`config.mk`:
```
export PLATFORM = asap7
export DESIGN_NAME = idli_sqi_mem_m
export DESIGN_NICKNAME = d
export VERILOG_FILES = /design/src/rtl/idli_sqi_mem_m.sv
export SDC_FILE = /design/constraint.sdc
export NUM_CORES = 2
export LEC_CHECK = 0
export ABC_AREA = 1
export BUFFER_PORTS_ARGS = -buffer_cell BUFx2_ASAP7_75t_R
export CAP_MARGIN = 20
export CORE_MARGIN = 2.5
export CORE_UTILIZATION = 45
export CORNER = TC
export CTS_CLUSTER_SIZE = 16
export DETAILED_ROUTE_END_ITERATION = 6
export SETUP_SLACK_MARGIN = 5.0
export SYNTH_ARGS = -nofsm -noshare
export SYNTH_HDL_FRONTEND = slang
export SYNTH_SLANG_ARGS = --single-unit
```
`constraint.sdc`:
```
# times in ps, capacitances in fF
create_clock -name i_mem_gck -period 865 [get_ports i_mem_gck]
set_clock_uncertainty 20 [all_clocks]
set_input_delay 129.75 -clock i_mem_gck [delete_from_list [all_inputs] [get_ports i_mem_gck]]
set_output_delay 129.75 -clock i_mem_gck [all_outputs]
set_load 2 [all_outputs]
```
`src/rtl/idli_sqi_mem_m.sv`:
```
// Quad-SPI SRAM responder (23LC1024-style sequential READ/WRITE) backed by an
// internal byte array; the SQI pins are oversampled on the local clock.
module idli_sqi_mem_m #(
  parameter int MEM_BYTES = 256,
  parameter int ADDR_W    = 8
) (
  input  logic       i_mem_gck,
  input  logic       i_mem_rst_n,
  input  logic       i_mem_sqi_sck,
  input  logic       i_mem_sqi_cs,
  input  logic [3:0] i_mem_sqi_data,
  output logic [3:0] o_mem_sqi_data,
  output logic       o_mem_sqi_oe,
  output logic       o_mem_err
);

  typedef enum logic [2:0] {
    ST_IDLE,
    ST_CMD,
    ST_ADDR,
    ST_DUMMY,
    ST_RD_DATA,
    ST_WR_DATA,
    ST_ERR
  } state_t;

  logic [2:0]        sck_sync;
  logic [1:0]        cs_sync;
  logic [3:0]        data_s1;
  logic [3:0]        data_s2;
  logic              sck_rise;
  logic              sck_fall;
  logic              cs_high;

  state_t            state_q,   state_d;
  logic [2:0]        cnt_q,     cnt_d;
  logic [3:0]        cmd_q,     cmd_d;
  logic [23:0]       addr_q,    addr_d;
  logic [ADDR_W-1:0] ptr_q,     ptr_d;
  logic              is_read_q, is_read_d;
  logic [3:0]        wr_hi_q,   wr_hi_d;
  logic [3:0]        dout_q,    dout_d;
  logic              oe_q,      oe_d;
  logic              err_q,     err_d;

  logic              wr_en;
  logic [7:0]        wr_byte;
  logic [7:0]        rd_byte;

  logic [7:0]        mem [MEM_BYTES];

  // Two-flop synchronisers; the third sck flop gives the edge reference.
  always_ff @(posedge i_mem_gck or negedge i_mem_rst_n) begin
    if (!i_mem_rst_n) begin
      sck_sync <= 3'b000;
      cs_sync  <= 2'b11;
      data_s1  <= 4'h0;
      data_s2  <= 4'h0;
    end else begin
      sck_sync <= {sck_sync[1:0], i_mem_sqi_sck};
      cs_sync  <= {cs_sync[0], i_mem_sqi_cs};
      data_s1  <= i_mem_sqi_data;
      data_s2  <= data_s1;
    end
  end

  assign sck_rise = sck_sync[1] & ~sck_sync[2];
  assign sck_fall = ~sck_sync[1] & sck_sync[2];
  assign cs_high  = cs_sync[1];

  assign rd_byte  = mem[ptr_q];
  assign wr_byte  = {wr_hi_q, data_s2};

  always_ff @(posedge i_mem_gck or negedge i_mem_rst_n) begin
    if (!i_mem_rst_n) begin
      state_q   <= ST_IDLE;
      cnt_q     <= 3'd0;
      cmd_q     <= 4'h0;
      addr_q    <= 24'h0;
      ptr_q     <= '0;
      is_read_q <= 1'b0;
      wr_hi_q   <= 4'h0;
      dout_q    <= 4'h0;
      oe_q      <= 1'b0;
      err_q     <= 1'b0;
    end else begin
      state_q   <= state_d;
      cnt_q     <= cnt_d;
      cmd_q     <= cmd_d;
      addr_q    <= addr_d;
      ptr_q     <= ptr_d;
      is_read_q <= is_read_d;
      wr_hi_q   <= wr_hi_d;
      dout_q    <= dout_d;
      oe_q      <= oe_d;
      err_q     <= err_d;
    end
  end

  // cnt_q counts command/address/dummy nibbles, and doubles as the hi/lo
  // selector while streaming data bytes.
  always_comb begin
    state_d   = state_q;
    cnt_d     = cnt_q;
    cmd_d     = cmd_q;
    addr_d    = addr_q;
    ptr_d     = ptr_q;
    is_read_d = is_read_q;
    wr_hi_d   = wr_hi_q;
    dout_d    = dout_q;
    oe_d      = 1'b0;
    err_d     = 1'b0;
    wr_en     = 1'b0;

    if (cs_high) begin
      state_d = ST_IDLE;
      cnt_d   = 3'd0;
    end else begin
      case (state_q)
        ST_IDLE: begin
          state_d = ST_CMD;
          cnt_d   = 3'd0;
        end

        ST_CMD: begin
          if (sck_rise) begin
            if (cnt_q == 3'd0) begin
              cmd_d = data_s2;
              cnt_d = 3'd1;
            end else begin
              cnt_d = 3'd0;
              case ({cmd_q, data_s2})
                8'h03: begin
                  is_read_d = 1'b1;
                  state_d   = ST_ADDR;
                end
                8'h02: begin
                  is_read_d = 1'b0;
                  state_d   = ST_ADDR;
                end
                default: begin
                  state_d = ST_ERR;
                  err_d   = 1'b1;
                end
              endcase
            end
          end
        end

        ST_ADDR: begin
          if (sck_rise) begin
            addr_d = 24'({addr_q, data_s2});
            if (cnt_q == 3'd5) begin
              cnt_d   = 3'd0;
              ptr_d   = addr_d[ADDR_W-1:0];
              state_d = is_read_q ? ST_DUMMY : ST_WR_DATA;
            end else begin
              cnt_d = cnt_q + 3'd1;
            end
          end
        end

        ST_DUMMY: begin
          if (sck_rise) begin
            if (cnt_q == 3'd1) begin
              cnt_d   = 3'd0;
              state_d = ST_RD_DATA;
            end else begin
              cnt_d = 3'd1;
            end
          end
        end

        // Drive on the falling edge so the nibble is settled for the rise.
        ST_RD_DATA: begin
          oe_d = oe_q;
          if (sck_fall) begin
            oe_d = 1'b1;
            if (cnt_q == 3'd0) begin
              dout_d = rd_byte[7:4];
              cnt_d  = 3'd1;
            end else begin
              dout_d = rd_byte[3:0];
              cnt_d  = 3'd0;
              ptr_d  = ptr_q + 1'b1;
            end
          end
        end

        ST_WR_DATA: begin
          if (sck_rise) begin
            if (cnt_q == 3'd0) begin
              wr_hi_d = data_s2;
              cnt_d   = 3'd1;
            end else begin
              wr_en = 1'b1;
              cnt_d = 3'd0;
              ptr_d = ptr_q + 1'b1;
            end
          end
        end

        ST_ERR: begin
          state_d = ST_ERR;
        end

        default: begin
          state_d = ST_IDLE;
          cnt_d   = 3'd0;
        end
      endcase
    end
  end

  // Storage is deliberately left without reset.
  always_ff @(posedge i_mem_gck) begin
    if (wr_en) begin
      mem[ptr_q] <= wr_byte;
    end
  end

  assign o_mem_sqi_data = dout_q;
  assign o_mem_sqi_oe   = oe_q;
  assign o_mem_err      = err_q;

endmodule

```
Word level (Yosys, flattened, before mapping) --
Memory sizes are Yosys's and may differ from the RTL's. Index checks and enable logic that the tools add are counted.
Storage, ports and cells: RAM bits 2048, output and inout port bits 6, memories kept 1, input bits 8, register bits 46, word-level logic and storage cells 103
Operators by class: bitwise logic cells 6, add/subtract/negate cells 2, mux-type cells 41, reductions and logical operators 15, eq/ne operators 24
Memory list:
- mem | words 256, width 8, read ports 1, clocked after Yosys merged registers in 0, wr ports 1, RTL line 50 | logic [7:0] mem [MEM_BYTES];
Operators with widths (number):
- $mux 3 | 15
- $mux 8 | 5
- $pmux 8 s3 | 1
- $ne 3x3->1 const B | 7
- $pmux 3 s6 | 1
- $eq 8x2->1 const B | 2
- $mux 1 | 16
- $pmux 3 s5 | 1
- $eq 3x3->1 const B | 4
- $ne 2x2->1 const B | 5
- $reduce_and 5->1 | 2
- $add 8x1->8 const B | 1
- $reduce_and 4->1 | 2
- $reduce_and 7->1 | 1
- $eq 3x1->1 const B | 2
- $eq 3x2->1 const B | 2
- $logic_not 3->1 | 2
- $reduce_and 3->1 | 2
- $reduce_and 6->1 | 1
- $reduce_or 2->1 | 3
- $mux 4 | 1
- $not 1->1 | 4
- $add 3x1->3 const B | 1
- $ne 3x1->1 const B | 1
- 5 further kinds | 6

Longest topological paths before layout --
depth after elaboration 7, mapped depth 15, gate-level depth less buffers 12

Least setup slack after synthesis --
No wires, ideal clock.
path type reg2reg, start point register state_q[2], end point memory mem[143][3], data arrival time 334.2 ps, data required time 827.0 ps, buffers on the path 4, stages on the path, launching flop included 13, library setup time 18.0 ps, clock period less this slack 372.2 ps, slack 492.8 ps, path through DFFASRHQNx1 INVx2 AND3x4 NAND2x2 INVx6 BUFx12f AND3x1 BUFx6f BUFx12f NAND2x2 BUFx4f NAND2x1 OA21x2
Between the ends: cells in the longest elaborated chain, start to end 5
RTL lines:
- from (decl) | RTL line 35 | state_t state_q, state_d;
- from (signal assigned) | RTL line 87 | state_q <= state_d;
- $eq 3x3->1 | RTL line 119 | case (state_q)
- $mux 1 | RTL line 119
- $mux 1 | RTL line 115 | if (cs_high) begin
- $mux 1 | RTL line 217 | if (wr_en) begin
- $mux 1 (implied by the code) | RTL line 218 | mem[ptr_q] <= wr_byte;
- to (decl) | RTL line 50
Every way passes these cells.

Final worst setup path --
start point register ptr_q[1], end point register dout_q[1] (netlist: o_mem_sqi_data[1])
Between the ends: cells in the longest elaborated chain, start to end 2
RTL lines:
- from (decl) | RTL line 39 | logic [ADDR_W-1:0] ptr_q, ptr_d;
- from (signal assigned) | RTL line 91 | ptr_q <= ptr_d;
- $mem_v2 256x8
- $mux 4 | RTL line 179 | if (cnt_q == 3'd0) begin
- to (signal assigned) | RTL line 94 | dout_q <= dout_d;
- to (decl) | RTL line 42 | logic [3:0] dout_q, dout_d;
Every way passes these cells. A chain may end at the register's enable or synchronous reset.

==> results.yml <==
outcome:
  status: "complete, but fails checks"
  violations: "slew limit"
clock_tree:
  cts_inserted_buffers: 153
  clkLatencyLatePin_ps: 125
  clock_tree.buffer_depth: 4
  cts_root_buf: "BUFx16f_ASAP7_75t_R"
  clk_pin_slew_ps: 14
  cts_htree_levels: 4
  cts_tree: "built"
  cts_num_sinks: 2094
floorplanning:
  chipWidth_um: 62.1
  initial_utilization_pct: 45.4
  chipHeight_um: 62.1
  core_region_area_um2: 3230
  rows: 210
  io-pin-count: 14
  design.die.area_um2: 3860
run:
  cap_violations: 0
critical_path:
  timing.reg2reg.setup_slack_ps: 149
  setup.worst_path.class: "reg -> reg"
  timing.rr.end: "o_mem_sqi_data[1]"
  critical_path.reg2reg.startpoint: "ptr_q[1]"
  capturing_element_type_of_the_critical_path: "flop"
  timing.critical_path.from_type: "flop"
  critical_path_arrival_ps: 795
  critical_path_required_ps: 944
  r2r_cells: 13
  crit_fanout: 54
detailed_routing:
  vias: 93934
  detail_route.wl_per_cell_um: 3.11
  drc: 0
  detailedRoute.firstIterationViolations: 1485
  drt_total_wl_um: 35300
  ant_nets: 0
  m3_wirelength_from_detailed_routing_um: 17000
  detail_route.vias_per_cell: 8.28
  m2Wirelength_um: 14600
  m4RoutedLength_um: 3170
  detailedRoute.firstPassIterationCount: 4
worst_hold_path:
  hold_path_startpoint: "data_s1[3]"
  holdPathStages: 1
  worstHoldPathType: "reg -> reg"
  min_delay_worst_endpoint: "data_s2[3]"
global_route:
  grt_pass1_wl_um: 51100
  grt_max_degree: 124
  global_route.usage.total_pct: 10.6
  global_route.overflow_total: 0
  first_global_vias: 81810
synth:
  synth-main-ff-cell: "DFFHQNx1_ASAP7_75t_R"
  syn-cell-area_um2: 1470
  syn-instance-count: 11225
  mean_instance_size_in_the_synthesized_netlist_um2: 0.131
  synth_seq_area_share_pct: 41.9
  ys.warnings.count: 1
  synthArstFlopShare_pct: 2.20
  synth.ff_latch_count: 2094
  synth.lib_cells_used.distinct: 42
sta:
  unrepaired_setup_endpoints_after_global_routing: "no"
  final.setup.tns_ps: 0
  setup_viol_count_final: 0
  worst_tran_pin_value_ps: 435
  fmaxAchievable_mhz: 1400
  final_min_period_over_clock_period_pct: 82.8
  final_hold_viol_count: 0
  timing.max_slew.rel_slack_pct: -36.0
  fin_crit_ps: 716
  final_max_slew_viol_count: 40
layout:
  fin_nets: 10698
  multiInputGateArea_um2: 732
  fillerInstances: 15349
  area_taken_by_flip_flops_and_latches_um2: 615
  layout-drive-gt1-share_pct: 10.0
  antenna-diode-count: 0
  flow.area_growth_from_synthesis_pct: 1.50
placed_design:
  placement.io_buffers: 13
  globalplace.congestion: 0.574
  place.detailed.hpwl_um: 21500
power_and_ir_drop:
  power_density_nw_per_um2: 6460
  p_total_uw: 9630
  vdd.ir_drop.worst_mv: 3.13
  power.static_leakage_uw: 1.38
cell usage after synthesis, types with 8 or more instances:
cell type	count	area (µm²)
BUFx5_ASAP7_75t_R	34	3.97
DFFASRHQNx1_ASAP7_75t_R	46	17.4
OR2x2_ASAP7_75t_R	273	23.9
OA21x2_ASAP7_75t_R	27	2.76
AND3x1_ASAP7_75t_R	141	12.3
AND2x4_ASAP7_75t_R	176	25.7
AOI21x1_ASAP7_75t_R	336	39.2
BUFx6f_ASAP7_75t_R	38	5.54
AOI22x1_ASAP7_75t_R	15	2.19
BUFx4_ASAP7_75t_R	21	2.14
NOR2x1_ASAP7_75t_R	1991	174
BUFx3_ASAP7_75t_R	213	18.6
AND2x2_ASAP7_75t_R	79	6.91
BUFx12f_ASAP7_75t_R	68	17.8
OAI22x1_ASAP7_75t_R	512	74.6
NAND2x2_ASAP7_75t_R	12	1.75
OAI21x1_ASAP7_75t_R	758	88.4
INVx2_ASAP7_75t_R	15	0.875
DFFHQNx1_ASAP7_75t_R	2048	597
AO21x1_ASAP7_75t_R	1946	170
BUFx2_ASAP7_75t_R	514	37.5
BUFx4f_ASAP7_75t_R	14	1.63
NAND3x1_ASAP7_75t_R	8	1.28
AO21x2_ASAP7_75t_R	120	12.2
INVx1_ASAP7_75t_R	729	31.9
NAND2x1_ASAP7_75t_R	1056	92.4
stage by stage:
stage / instance area, µm² / utilization, % / instances / hold slack (ps) / setup slack [ps]
4_1_cts: 1490 / 46.1 / 11345 / 13.3 / 181
3_5_place_dp: 1420 / 43.9 / 11147 / 26.9 / 188
6_report: 1490 / 46.1 / 11346 / 26.9 / 149
2_1_floorplan: 1470 / - / 11270 / 26.6 / 493
3_3_place_gp: 1420 / 43.8 / 11146 / 26.9 / 165
5_1_grt: 1490 / 46.1 / 11346 / 25.7 / 131
worst max path at each step:
stage | start | to | slack, ps | depth (start not counted)
finish | ptr_q[1] | o_mem_sqi_data[1] | 149 | 13
global route | ptr_q[1] | o_mem_sqi_data[1] | 131 | 13
CTS | ptr_q[1] | o_mem_sqi_data[1] | 181 | 13
detailed placement | ptr_q[1] | o_mem_sqi_data[1] | 188 | 13
global placement | ptr_q[1] | o_mem_sqi_data[1] | 165 | 12
floorplan | state_q[2] | mem[143][3] | 493 | 12
worst max-delay path, stage by stage, from the launching register on:
cell and delay, ps:
DFFASRHQNx1_ASAP7_75t_R 118, NOR2x2_ASAP7_75t_R 92, INVx8_ASAP7_75t_R 45, BUFx24_ASAP7_75t_R 54, BUFx6f_ASAP7_75t_R 55, OAI22x1_ASAP7_75t_R 25, OAI21x1_ASAP7_75t_R 15, NAND2x1_ASAP7_75t_R 27
OAI21x1_ASAP7_75t_R 27, NAND2x1_ASAP7_75t_R 29, OAI21x1_ASAP7_75t_R 21, NAND3x1_ASAP7_75t_R 33, NOR2x1_ASAP7_75t_R 20, OAI21x1_ASAP7_75t_R 15
layout by cell type (no fill, tap or decap), drive strengths merged, types with 3 or more instances in the layout:
cell / n
OAI21: 758
AO221: 3
NAND2: 1068
CKINVDC: 5
AOI21: 336
OAI22: 512
DFFHQN: 2048
AO22: 4
BUF: 338
NAND3: 8
AO21: 2066
OR3: 4
OA21: 27
AND2: 255
OR2: 273
INV: 750
TIEHI: 46
AND3: 144
AOI22: 15
NOR2: 1998
DFFASRHQN: 46
repair_timing:
action	CTS	global route
setup buffers	0	0
hold buffers	19	0
resized for setup	0	0
hold endpoints to repair	7	0
metal layers:
| metal | vias to the layer above | global-route usage, % | share of wire [%] |
|---|---|---|---|
| M7 | - | 0 | 0 |
| M6 | 0 | 0 | 0 |
| M5 | 0 | 1.20 | 1.4 |
| M4 | 358 | 2.30 | 9.0 |
| M3 | 4650 | 21.8 | 48 |
| M2 | 53560 | 26.2 | 41 |
| M1 | 35366 | - | - |
flip-flops by register name (all words and copies together), names as in the netlist, 4 cells and up:
register / cells
mem: 2048
ptr_q: 8
wr_hi_q: 4
data_s2: 4
addr_q: 4
data_s1: 4
cmd_q: 4
o_mem_sqi_data: 4
report_power, final:
group / total, µW / switching (µW) / internal [µW]
Sequential: 2930 / 35.4 / 2890
Clock: 2830 / 1060 / 1770
Combinational: 3870 / 2590 / 1280
Total: 9630 / 3690 / 5940
cells by family (layout without fill, tap and decap cells):
| logic type | Yosys count | in the layout | synth area share (%) |
|---|---|---|---|
| and+or+nand+nor | 3754 | 3754 | 23.2 |
| AOI/OAI and AO/OA | 3726 | 3726 | 26.7 |
| other | 1 | 46 | 0.00298 |
| xor gates and xnor gates | 1 | 1 | 0.0109 |
| DFF | 2094 | 2094 | 41.9 |
| buffers and inverters | 1649 | 1093 | 8.20 |
area by class of cell:
cell class	count	share of cell area (%)
Tap cell	632	1.24
Sequential cell	2094	41.3
Tie cell	46	0.135
Timing Repair Buffer	167	1.25
Clock inverter	8	0.156
Multi-Input combinational cell	7481	49.2
Clock buffer	171	4.52
Inverter	747	2.26
(Power assumes the default switching activity.)
